**src/rtl/definitions_pkg.sv**
```systemverilog
// Shared types and constants for the store sequencer.
// Optional feature macro: STORE_SPLIT_EN (see store_sequencer.sv).
package definitions_pkg;

  localparam int BYTES_PER_WORD = 4;

  typedef enum logic [1:0] {
    SB   = 2'b00,
    SH   = 2'b01,
    SW   = 2'b10,
    RSVD = 2'b11
  } mem_size_e;

  typedef enum logic [1:0] {
    IDLE  = 2'b00,
    BEAT0 = 2'b01,
    BEAT1 = 2'b10,
    RESP  = 2'b11
  } store_state_e;

  typedef enum logic [1:0] {
    NONE       = 2'b00,
    MISALIGNED = 2'b01,
    BAD_SIZE   = 2'b10,
    TIMEOUT    = 2'b11
  } store_fault_e;

  // Natural alignment: halfwords on even addresses, words on word boundaries.
  function automatic logic is_misaligned(input mem_size_e size, input logic [1:0] off);
    logic result;
    result = 1'b0;
    case (size)
      SH:      result = off[0];
      SW:      result = (off != 2'b00);
      default: result = 1'b0;
    endcase
    return result;
  endfunction

endpackage

```
**src/rtl/store_lane_align.sv**
```systemverilog
// Combinational byte-lane steering for one bus beat of a store.
// beat_sel=0 gives the first (low-address) beat, beat_sel=1 the spill beat.
module store_lane_align
  import definitions_pkg::*;
(
  input  logic [31:0] data,
  input  mem_size_e   size,
  input  logic [1:0]  off,
  input  logic        beat_sel,
  output logic [31:0] wdata,
  output logic [3:0]  be,
  output logic        spill
);

  logic [31:0] sized;
  logic [3:0]  base_be;
  logic [2:0]  nbytes;
  logic [2:0]  tail_shift;

  // Truncate the right-justified data to the access size and pick the base enables.
  always_comb begin
    sized   = data;
    base_be = 4'b1111;
    nbytes  = 3'd4;
    case (size)
      SB: begin
        sized   = {24'd0, data[7:0]};
        base_be = 4'b0001;
        nbytes  = 3'd1;
      end
      SH: begin
        sized   = {16'd0, data[15:0]};
        base_be = 4'b0011;
        nbytes  = 3'd2;
      end
      default: begin
        sized   = data;
        base_be = 4'b1111;
        nbytes  = 3'd4;
      end
    endcase
  end

  // The spill beat carries the bytes that did not fit above the offset.
  assign tail_shift = 3'(BYTES_PER_WORD) - {1'b0, off};
  assign spill      = ({1'b0, off} + nbytes) > 3'(BYTES_PER_WORD);

  // Shift enables and data into position for the selected beat.
  always_comb begin
    if (beat_sel) begin
      be    = base_be >> tail_shift;
      wdata = sized >> {tail_shift, 3'b000};
    end else begin
      be    = base_be << off;
      wdata = sized << {off, 3'b000};
    end
  end

endmodule

```
**src/rtl/store_sequencer.sv**
```systemverilog
// Store sequencer: turns one store request at a time into one or two
// word-aligned write beats with byte enables, then reports done or fault.
// Optional feature macro: STORE_SPLIT_EN. When defined, unaligned stores are
// legal and word-crossing stores issue a second beat; when undefined, natural
// alignment is required and the second beat path is not built.
module store_sequencer
  import definitions_pkg::*;
#(
  parameter int ADDR_W         = 32,
  parameter int TIMEOUT_CYCLES = 255
) (
  input  logic              clk_i,
  input  logic              rst_i,
  input  logic              req_valid_i,
  output logic              req_ready_o,
  input  logic [ADDR_W-1:0] req_addr_i,
  input  logic [31:0]       req_data_i,
  input  logic [1:0]        req_size_i,
  output logic              mem_valid_o,
  input  logic              mem_ready_i,
  output logic [ADDR_W-1:0] mem_addr_o,
  output logic [31:0]       mem_wdata_o,
  output logic [3:0]        mem_be_o,
  output logic              done_o,
  output logic              fault_o,
  output logic [1:0]        fault_cause_o,
  output logic              busy_o
);

  localparam int CNT_W = (TIMEOUT_CYCLES > 1) ? $clog2(TIMEOUT_CYCLES) : 1;

  store_state_e state;
  mem_size_e    size_q;
  logic [1:0]   off_q;
  logic [31:0]  data_q;
  logic [CNT_W-1:0] wait_cnt;

  mem_size_e    req_size;
  logic         in_idle;
  logic         misaligned;
  logic         timeout_hit;
  logic         handshake;
  logic [31:0]  align_data;
  mem_size_e    align_size;
  logic [1:0]   align_off;
  logic [31:0]  align_wdata;
  logic [3:0]   align_be;
  logic         align_spill;
  logic [ADDR_W-3:0] next_word;

  assign req_size = mem_size_e'(req_size_i);
  assign in_idle  = (state == IDLE);

  // In IDLE the aligner looks at the incoming request (first beat); once a
  // beat is in flight it looks at the captured request (spill beat).
  assign align_data = in_idle ? req_data_i : data_q;
  assign align_size = in_idle ? req_size : size_q;
  assign align_off  = in_idle ? req_addr_i[1:0] : off_q;

  store_lane_align u_lane_align (
    .data     (align_data),
    .size     (align_size),
    .off      (align_off),
    .beat_sel (!in_idle),
    .wdata    (align_wdata),
    .be       (align_be),
    .spill    (align_spill)
  );

`ifdef STORE_SPLIT_EN
  assign misaligned = 1'b0;
`else
  logic unused_spill;
  assign unused_spill = align_spill;
  assign misaligned   = is_misaligned(req_size, req_addr_i[1:0]);
`endif

  assign handshake   = mem_valid_o && mem_ready_i;
  assign timeout_hit = (TIMEOUT_CYCLES != 0) && (wait_cnt == CNT_W'(TIMEOUT_CYCLES - 1));
  assign next_word   = mem_addr_o[ADDR_W-1:2] + (ADDR_W-2)'(1);

  // Control FSM with all outputs registered; done/fault are single-cycle pulses.
  always_ff @(posedge clk_i) begin
    if (rst_i) begin
      state         <= IDLE;
      req_ready_o   <= 1'b1;
      mem_valid_o   <= 1'b0;
      mem_addr_o    <= '0;
      mem_wdata_o   <= '0;
      mem_be_o      <= '0;
      done_o        <= 1'b0;
      fault_o       <= 1'b0;
      fault_cause_o <= NONE;
      busy_o        <= 1'b0;
      size_q        <= SB;
      off_q         <= '0;
      data_q        <= '0;
      wait_cnt      <= '0;
    end else begin
      done_o        <= 1'b0;
      fault_o       <= 1'b0;
      fault_cause_o <= NONE;
      case (state)
        IDLE: begin
          if (req_valid_i && req_ready_o) begin
            size_q      <= req_size;
            off_q       <= req_addr_i[1:0];
            data_q      <= req_data_i;
            req_ready_o <= 1'b0;
            busy_o      <= 1'b1;
            if (req_size == RSVD) begin
              state         <= RESP;
              fault_o       <= 1'b1;
              fault_cause_o <= BAD_SIZE;
            end else if (misaligned) begin
              state         <= RESP;
              fault_o       <= 1'b1;
              fault_cause_o <= MISALIGNED;
            end else begin
              state       <= BEAT0;
              mem_valid_o <= 1'b1;
              mem_addr_o  <= {req_addr_i[ADDR_W-1:2], 2'b00};
              mem_wdata_o <= align_wdata;
              mem_be_o    <= align_be;
              wait_cnt    <= '0;
            end
          end
        end
        BEAT0: begin
          if (handshake) begin
`ifdef STORE_SPLIT_EN
            if (align_spill) begin
              state       <= BEAT1;
              mem_addr_o  <= {next_word, 2'b00};
              mem_wdata_o <= align_wdata;
              mem_be_o    <= align_be;
              wait_cnt    <= '0;
            end else begin
              state       <= RESP;
              mem_valid_o <= 1'b0;
              done_o      <= 1'b1;
            end
`else
            state       <= RESP;
            mem_valid_o <= 1'b0;
            done_o      <= 1'b1;
`endif
          end else if (timeout_hit) begin
            state         <= RESP;
            mem_valid_o   <= 1'b0;
            fault_o       <= 1'b1;
            fault_cause_o <= TIMEOUT;
          end else begin
            wait_cnt <= wait_cnt + CNT_W'(1);
          end
        end
`ifdef STORE_SPLIT_EN
        BEAT1: begin
          if (handshake) begin
            state       <= RESP;
            mem_valid_o <= 1'b0;
            done_o      <= 1'b1;
          end else if (timeout_hit) begin
            state         <= RESP;
            mem_valid_o   <= 1'b0;
            fault_o       <= 1'b1;
            fault_cause_o <= TIMEOUT;
          end else begin
            wait_cnt <= wait_cnt + CNT_W'(1);
          end
        end
`endif
        RESP: begin
          state       <= IDLE;
          req_ready_o <= 1'b1;
          busy_o      <= 1'b0;
        end
        default: begin
          state       <= IDLE;
          req_ready_o <= 1'b1;
          mem_valid_o <= 1'b0;
          busy_o      <= 1'b0;
        end
      endcase
    end
  end

endmodule
```
**config.mk**
```make
export PLATFORM = asap7
export DESIGN_NAME = store_sequencer
export DESIGN_NICKNAME = d
export VERILOG_FILES = /design/src/rtl/definitions_pkg.sv /design/src/rtl/store_lane_align.sv /design/src/rtl/store_sequencer.sv
export SDC_FILE = /design/constraint.sdc
export NUM_CORES = 1
export LEC_CHECK = 0
export ABC_AREA = 1
export BUFFER_PORTS_ARGS = -buffer_cell BUFx2_ASAP7_75t_R
export CORE_UTILIZATION = 56
export CORNER = BC
export DETAILED_ROUTE_END_ITERATION = 7
export HOLD_SLACK_MARGIN = 5.0
export PLACE_DENSITY = 0.87
export SETUP_SLACK_MARGIN = 20.0
export SLEW_MARGIN = 20
export SYNTH_ARGS = -nofsm -noshare
export SYNTH_HDL_FRONTEND = slang
export SYNTH_SLANG_ARGS = --single-unit
```
**constraint.sdc**
```tcl
# times in ps, capacitances in fF
create_clock -name clk_i -period 287 [get_ports clk_i]
set_input_delay 57.4 -clock clk_i [delete_from_list [all_inputs] [get_ports clk_i]]
set_output_delay 57.4 -clock clk_i [all_outputs]
set_load 5 [all_outputs]
```
==> results of run 1 <==
[kinds of logic (layout without fill, tap and decap cells)]
group / after synthesis / after routing
AOI/OAI and AO/OA: 251 / 251
xor gates and xnor gates: 2 / 2
buffers and inverters: 160 / 298
DFF: 119 / 119
other: 1 / 2
and+or+nand+nor: 224 / 224
[how the worst max path moves through the flow]
stage	from	to	slack (ps)	depth (start not counted)
2_1_floorplan	state[1]$_SDFFE_PP0P_	mem_wdata_o[6]$_SDFFE_PP0P_	72	9
3_3_place_gp	state[0]$_SDFFE_PP0P_	wait_cnt[7]$_SDFFE_PP0P_	44	9
3_5_place_dp	state[0]$_SDFFE_PP0P_	wait_cnt[5]$_SDFFE_PP0P_	38	9
4_1_cts	state[0]$_SDFFE_PP0P_	wait_cnt[4]$_SDFFE_PP0P_	36	9
5_1_grt	state[0]$_SDFFE_PP0P_	wait_cnt[4]$_SDFFE_PP0P_	24	9
6_report	state[0]$_SDFFE_PP0P_	wait_cnt[4]$_SDFFE_PP0P_	32	9
[worst max-delay path, delay by kind of cell (launching register included)]
kind                   cells  cell delay (ps)
buffers and inverters      3               81
and+or+nand+nor            2               46
DFF                        1               45
AOI/OAI and AO/OA          4               64
[power groups by stage]
| stage | Clock (W) | Sequential (W) | Combinational [W] |
|---|---|---|---|
| final | 0.000673 | 0.000836 | 0.000939 |
| after global routing | 0.000699 | 0.000840 | 0.000977 |
| after CTS | 0.000676 | 0.000837 | 0.000936 |
| after detailed placement | 0 | 0.000854 | 0.000933 |
| after global placement | 0 | 0.000854 | 0.000927 |
| after floorplan | 0 | 0.000847 | 0.000813 |
[cells in the mapped netlist (all sizes together), types with 2 or more instances]
| library cell | count |
|---|---|
| INV | 109 |
| AND2 | 19 |
| BUF | 51 |
| AO21 | 38 |
| OA211 | 31 |
| AOI221 | 3 |
| NAND3 | 15 |
| AOI21 | 83 |
| NAND2 | 99 |
| OA21 | 72 |
| NOR2 | 77 |
| OR2 | 2 |
| OAI21 | 14 |
| AND3 | 7 |
| AOI22 | 8 |
| XOR2 | 2 |
| OR4 | 2 |
| DFFHQN | 119 |
[through the flow]
stage | hold slack (ps) | worst slack, ps
floorplan | 36.25 | 72.13
global placement | 38.02 | 43.67
detailed placement | 37.82 | 38.46
CTS | 10.12 | 35.50
global route | 6.984 | 23.58
finish | 10.48 | 31.96
[cell type report]
type	instances	area share, %
Multi-Input combinational cell	477	45.48
Sequential cell	119	32.01
Timing Repair Buffer	159	11.08
Inverter	109	4.453
Clock buffer	28	4.224
Tap cell	94	2.529
Clock inverter	2	0.1345
Tie cell	2	0.08071
[metal layers]
layer	GRT usage, %	vias up	wire length [um]
M4	3.649	69	229
M7	0	-	0
M1	-	2704	-
M5	2.844	0	52
M2	25.49	3541	734
M3	19.26	425	838
M6	0	0	0
[flip-flops by register name (all words and copies together) (netlist names)]
name           cells
req_ready_o        1
state              2
mem_be_o           4
mem_addr_o        30
mem_valid_o        1
off_q              2
mem_wdata_o       32
size_q             2
data_q            32
busy_o             1
fault_cause_o      2
fault_o            1
done_o             1
wait_cnt           8
==> impl_metrics.toml, run 1 <==
[status]
status = "finished clean"

[synthesis]
syn_avg_cell_area_um2 = 0.1228
seq_area_frac_synth_pct = 37.32
synth_xor_xnor_area_share_pct = 0.3449
netlist.area_leader.share_pct = 37.32
synth_cells = 757
ys_seq_elements = 119
ys.flop_type = "DFFHQNx1"
synth_cell_types = 31
ys_async_sr_fraction_pct = 0
yosysWarningCount = 1
yosys.area.top_type = "DFFHQNx1"
syn_area_um2 = 92.99
synth-adder-area-share_pct = 0
yosys.area_share.simple_pct = 22.84
ys_top_cells_by_area = "DFFHQNx1 37%, AOI21x1 10%, NAND2x1 8.9%"
synth_comb_area_leader = "compound AO/OA/AOI/OAI gates"
synth-compound-area-share_pct = 29.76

[layout]
area_growth_pct = 16.56
nNetsFinal = 955
regArea_um2 = 34.70
fin_cells = 990
multiInputGateArea_um2 = 49.30
utilization_pct = 66.46
final_common_cell = "BUFx2"
drive_gt1_share_pct = 36.38
fill_cells = 834
final_cell_mix = "149 x BUFx2, 119 x DFFHQNx1, 106 x INVx1"
antenna_cells = 0
final_area_um2 = 108.4

[die]
fp.dieW_um = 14.89
dieArea_um2 = 221.6
core_area_um2 = 163.1
die_height_um = 14.89
ios = 145
rows = 47
initial_core_util_pct = 57.02

[power_and_ir_drop]
power_w = 0.002448
seqPwrFrac_pct = 34.2
switching_share_pct = 37.02
power_frac_clock_pct = 27.5
leakage_nw = 67.23
switchingPower_w = 0.0009062
peakVddDrop_mv = 6.972
comb_power_share_pct = 38.3
power_density_nw_per_um2 = 22580
p_int_w = 0.001542

[routing]
ant_nets = 0
vias = 6739
route.detailed.drc = 0
wl_um = 1854
initialDrtViolationCount = 223
avgRoutedWirePerCell_um = 1.873
first_pass_iters = 4
vias_per_cell = 6.807

[worst_setup_path]
cp_max_fo = 22
crit_top_cell = "AOI21x1"
critPathArrivalTime_ps = 301
critPathRequiredTime_ps = 333
crit_slowest_cell = "DFFHQNx1"
ff2ff_path_depth = 9
critPathCaptureType = "flop"
worstSetupPathType = "flop to flop"
r2r_setup_slack_ps = 32
worstPathCellList = "BUFx3 > INVx1 > NAND2x1 > AOI21x1 > OAI21x1 > AOI21x1 > BUFx3 > OR2x2 > AOI21x1"
max_stage_delay_ps = 45
crit-reg2reg-launch = "state[0]$_SDFFE_PP0P_"
critical_path.startpoint_type = "flop"
reg2reg_to = "wait_cnt[4]$_SDFFE_PP0P_"

[place]
io_buffers = 142
dp_cells = 960
gp_congestion = 0.5914
place_area_um2 = 103.7
hpwlAfterDp_um = 1412

[global_route]
grt_pass1_wl_um = 3036
grt.total_usage_pct = 10.47
grt_max_degree = 53
overflow = 0
grt_pass1_vias = 6286

[timing]
finalSetupTns_ps = 0
max_freq_mhz = 3921
worstMarginPinSlew_ps = 127.9
rsz0062_at_grt = "false"
min_period_over_period_pct = 88.87
slew_headroom_pct = 60.02
slew_violations = 0
fin_crit_ps = 255.0
setup_viol = 0
clock_skew_ps = 5.709
hold_violations = 0

[clocking]
cts_root_buf = "BUFx4"
cts_buffers = 17
postCtsSetupBuffers = 0
cts_sinks = 119
holdBufCountCts = 0
post_cts_resized = 0
insertion_delay_ps = 63
cts_max_level = 4
clkTransAtPathRegs_ps = 10
cts_tree = "built"
clockBufferDepth = 2

[min_path]
holdPathEnd = "done_o$_SDFF_PP0_"
min_path_cells = 2
hold_path.class = "primary input to flop"
hp-start = "mem_ready_i"

[job]
drv_cap = 0
Note: power is estimated with default switching activity, not from simulation.
==> inputs of run 2 (changes only) <==
--- a/config.mk
+++ b/config.mk
@@ -7,11 +7,13 @@
 export LEC_CHECK = 0
 export ABC_AREA = 1
 export BUFFER_PORTS_ARGS = -buffer_cell BUFx2_ASAP7_75t_R
-export CORE_UTILIZATION = 56
+export CORE_UTILIZATION = 58
 export CORNER = BC
+export CTS_BUF_LIST = BUFx4_ASAP7_75t_R
 export DETAILED_ROUTE_END_ITERATION = 7
 export HOLD_SLACK_MARGIN = 5.0
-export PLACE_DENSITY = 0.87
+export PLACE_DENSITY = 0.89
+export REMOVE_ABC_BUFFERS = 1
 export SETUP_SLACK_MARGIN = 20.0
 export SLEW_MARGIN = 20
 export SYNTH_ARGS = -nofsm -noshare
==> impl_metrics.toml, run 2 (synthesis results as in run 1) <==
[global_route]
grt_max_degree = 59
grt_pass1_wl_um = 2996
overflow = 0
grt.total_usage_pct = 10.96
grt_pass1_vias = 6278

[clocking]
clkTransAtPathRegs_ps = 16
postCtsSetupBuffers = 0
holdBufCountCts = 0
cts_root_buf = "BUFx4"
cts_max_level = 4
post_cts_resized = 0
cts_buffers = 17
cts_tree = "built"
cts_sinks = 119
insertion_delay_ps = 55
clockBufferDepth = 2

[place]
hpwlAfterDp_um = 1373
gp_congestion = 0.5717
io_buffers = 142

[layout]
area_growth_pct = 14.35
antenna_cells = 0
final_cell_mix = "142 x BUFx2, 119 x DFFHQNx1, 106 x INVx1"
reg_top3 = "data_q x32, mem_wdata_o x32, mem_addr_o x30"
drive_gt1_share_pct = 36.31
nNetsFinal = 956
final_common_cell = "BUFx2"
utilization_pct = 67.75

[worst_setup_path]
critPathCaptureType = "flop"
cp_max_fo = 23
worstSetupPathType = "flop to flop"
critPathArrivalTime_ps = 310
critical_path.startpoint_type = "flop"
critPathRequiredTime_ps = 328

[timing]
slew_headroom_pct = 57.51
hold_slack_ps = 16.93
rsz0062_at_grt = "false"
max_freq_mhz = 3722
worstMarginPinSlew_ps = 136.0
slew_violations = 0
clock_skew_ps = 4.414
fin_crit_ps = 268.7
min_period_over_period_pct = 93.63
setup_viol = 0
hold_violations = 0

[die]
dieArea_um2 = 215.0
initial_core_util_pct = 59.25
ios = 145
core_area_um2 = 156.9
die_height_um = 14.66
fp.dieW_um = 14.66
rows = 46

[power_and_ir_drop]
power_density_nw_per_um2 = 20360
power_w = 0.002165
leakage_nw = 65.15
peakVddDrop_mv = 7.086

[routing]
route.m4.wl_um = 250
wl_um = 1887
initialDrtViolationCount = 175
m2_length_um = 697
vias = 6738
vias_per_cell = 6.827
ant_nets = 0
wl_m3_um = 878
route.detailed.drc = 0
avgRoutedWirePerCell_um = 1.912
first_pass_iters = 3

[min_path]
hold_path.class = "primary input to flop"

[status]
status = "finished clean"

[job]
drv_cap = 0
==> run 2: cell count changes in the layout (fill, tap and decap cells not counted), sizes merged <==
cell  previous run  this run
BUF            187       179
INV            111       118
==> run 2: metrics by stage <==
stage          TNS [ps]  std cells  area (um^2)  worst slack (ps)
4_1_cts               0        987        106.3             31.84
3_3_place_gp          0        959        103.9             43.30
5_1_grt               0        987        106.3             20.26
2_1_floorplan    -27159        707        88.85            -365.4
3_5_place_dp          0        959        103.9             36.87
6_report              0        987        106.3             18.29
==> run 2: path summary, 6_finish.rpt <==
kind | from | endpoint | slack, ps | depth (start not counted)
worst min register to register | off_q[0]$_SDFFE_PP0P_ | off_q[0]$_SDFFE_PP0P_ | 37 | 1
worst max-delay path | state[1]$_SDFFE_PP0P_ | mem_wdata_o[30]$_SDFFE_PP0P_ | 18 | 8
worst max register to register | state[1]$_SDFFE_PP0P_ | mem_wdata_o[30]$_SDFFE_PP0P_ | 18 | 8
worst min-delay path | req_addr_i[22] | mem_addr_o[22]$_SDFFE_PP0P_ | 17 | 2
==> run 2: final cells by class <==
cell class,count,area (um^2)
timing repair buffer,160,12.28
multi-input combinational,477,49.30
tap,92,2.683
inverter,109,4.826
clock inverter,9,0.5249
fill,825,50.61
sequential,119,34.70
tie,2,0.08748
clock buffer,19,1.939
==> run 2: routing by layer <==
layer,share of wire [%],vias to the layer above,global-route usage (%)
M5,3.2,0,3.123
M4,13,74,3.871
M6,0,0,0
M1,-,2704,-
M3,47,421,21.12
M7,0,-,0
M2,37,3539,25.49
==> run 2: power breakdown <==
group | switching [W] | internal (W) | leakage (nW)
combinational | 0.000604 | 0.000337 | 44.0
clock | 0.000224 | 0.000166 | 1.74
sequential | 0.0000556 | 0.000777 | 19.4
==> run 2: worst max-delay path, stage by stage, from the launching register on <==
cell and delay (ps):
DFFHQNx1 47, BUFx6f 25, AOI21x1 17, INVx1 9, NAND2x1 37, NOR3x1 32, NOR2x1 42, AOI21x1 16
AOI21x1 11
==> inputs of run 3 (changes only) <==
--- a/config.mk
+++ b/config.mk
@@ -13,7 +13,6 @@
 export DETAILED_ROUTE_END_ITERATION = 7
 export HOLD_SLACK_MARGIN = 5.0
 export PLACE_DENSITY = 0.89
-export REMOVE_ABC_BUFFERS = 1
 export SETUP_SLACK_MARGIN = 20.0
 export SLEW_MARGIN = 20
 export SYNTH_ARGS = -nofsm -noshare
==> impl_metrics.toml, run 3 (synthesis results as in run 1) <==
[clocking]
clkTransAtPathRegs_ps = 16
cts_root_buf = "BUFx4"
cts_tree = "built"
cts_buffers = 17
postCtsSetupBuffers = 0
cts_max_level = 4
holdBufCountCts = 0
insertion_delay_ps = 54
clockBufferDepth = 2
post_cts_resized = 0
cts_sinks = 119

[die]
core_area_um2 = 156.9
ios = 145
rows = 46
fp.dieW_um = 14.66
die_height_um = 14.66
dieArea_um2 = 215.0
initial_core_util_pct = 59.25

[timing]
rsz0062_at_grt = "false"
max_freq_mhz = 3814
slew_headroom_pct = 65.53
worstMarginPinSlew_ps = 110.3
slew_violations = 0
min_period_over_period_pct = 91.36
fin_crit_ps = 262.2
hold_violations = 0
finalSetupTns_ps = 0
final.setup.worst_slack_ps = 24.81
clock_skew_ps = 3.536
setup_viol = 0

[layout]
final_common_cell = "BUFx2"
final_cell_mix = "142 x BUFx2, 119 x DFFHQNx1, 106 x INVx1"
antenna_cells = 0
nNetsFinal = 957
drive_gt1_share_pct = 36.71
area_growth_pct = 14.68
reg_top3 = "data_q x32, mem_wdata_o x32, mem_addr_o x30"

[worst_setup_path]
critPathArrivalTime_ps = 308
ff2ff_path_depth = 7
critical_path.startpoint_type = "flop"
startpoint = "state[0]$_SDFFE_PP0P_"
r2r_setup_slack_ps = 25
reg2reg_to = "mem_addr_o[29]$_SDFFE_PP0P_"
critPathCaptureType = "flop"
crit-reg2reg-launch = "state[0]$_SDFFE_PP0P_"
cp_max_fo = 55
endpoint = "mem_addr_o[29]$_SDFFE_PP0P_"
worstSetupPathType = "flop to flop"
critPathRequiredTime_ps = 333

[routing]
avgRoutedWirePerCell_um = 1.853
m2_length_um = 711
wl_m3_um = 814
vias = 6724
route.detailed.drc = 0
wl_um = 1836
initialDrtViolationCount = 166
first_pass_iters = 3
route.m4.wl_um = 245
vias_per_cell = 6.785
ant_nets = 0

[global_route]
grt_pass1_vias = 6043
grt_pass1_wl_um = 2914
grt.total_usage_pct = 10.64
overflow = 0
grt_max_degree = 66

[place]
io_buffers = 142
pre_cts_slack_ps = 28.77
hpwlAfterDp_um = 1398
gp_congestion = 0.5879

[status]
status = "finished clean"

[power_and_ir_drop]
leakage_nw = 65.36
peakVddDrop_mv = 6.598
power_density_nw_per_um2 = 20510

[job]
drv_cap = 0

[min_path]
min_path_cells = 2
hold_path.class = "primary input to flop"
==> run 3: cell count changes in the layout (fill, tap and decap cells not counted) <==
cell and change:
BUFx3 +3, INVx3 +3, NOR2x2 +1, INVx4 +2, BUFx6f -2, INVx2 -2
NOR2x1 -1
==> run 3: worst min-delay path by stage <==
stage / start / end / slack, ps
floorplan: off_q[0]$_SDFFE_PP0P_ / off_q[0]$_SDFFE_PP0P_ / 36
CTS: rst_i / mem_valid_o$_SDFFE_PP0P_ / 14
detailed placement: size_q[1]$_SDFFE_PP0P_ / size_q[1]$_SDFFE_PP0P_ / 38
global placement: off_q[0]$_SDFFE_PP0P_ / off_q[0]$_SDFFE_PP0P_ / 37
global route: req_addr_i[10] / mem_addr_o[10]$_SDFFE_PP0P_ / 13
finish: rst_i / mem_valid_o$_SDFFE_PP0P_ / 16
==> run 3: final cells by class <==
type	count	area, um^2
multi-input combinational	477	49.35
timing repair buffer	161	12.25
sequential	119	34.70
fill	835	50.30
tie	2	0.08748
inverter	109	4.826
tap	92	2.683
clock buffer	19	1.939
clock inverter	12	0.8019
==> run 3: through the flow <==
stage                     total power (W)  instance area (um^2)  util [%]  cells  hold WS (ps)
after floorplan                  0.001661                 93.04         -    758         36.25
after global placement           0.001785                 103.8     66.16    960         37.17
after detailed placement         0.001790                 103.8     66.16    960         37.59
after CTS                        0.002186                 106.6     67.91    991         14.37
after global routing             0.002250                 106.6     67.95    991         12.53
final                            0.002187                 106.6     67.95    991         16.48
==> run 3: critical path: stages (launching register included) <==
cell and delay (ps):
DFFHQNx1 59, NAND2x2 31, INVx3 22, NAND2x2 25, INVx2 13, NAND2x2 20
BUFx6f 29, OA21x2 28
==> run 3: layer usage <==
metal	global-route usage (%)	part of all wire, %
M7	0	0
M6	0	0
M5	3.530	3.5
M4	3.648	13
M3	19.19	44
M2	25.94	39
==> run 3: report_power, final <==
| group | switching, W | total (W) | leakage, nW | internal [W] |
|---|---|---|---|---|
| Clock | 0.000238 | 0.000412 | 1.95 | 0.000173 |
| Combinational | 0.000604 | 0.000941 | 44.0 | 0.000337 |
| Sequential | 0.0000581 | 0.000835 | 19.4 | 0.000777 |
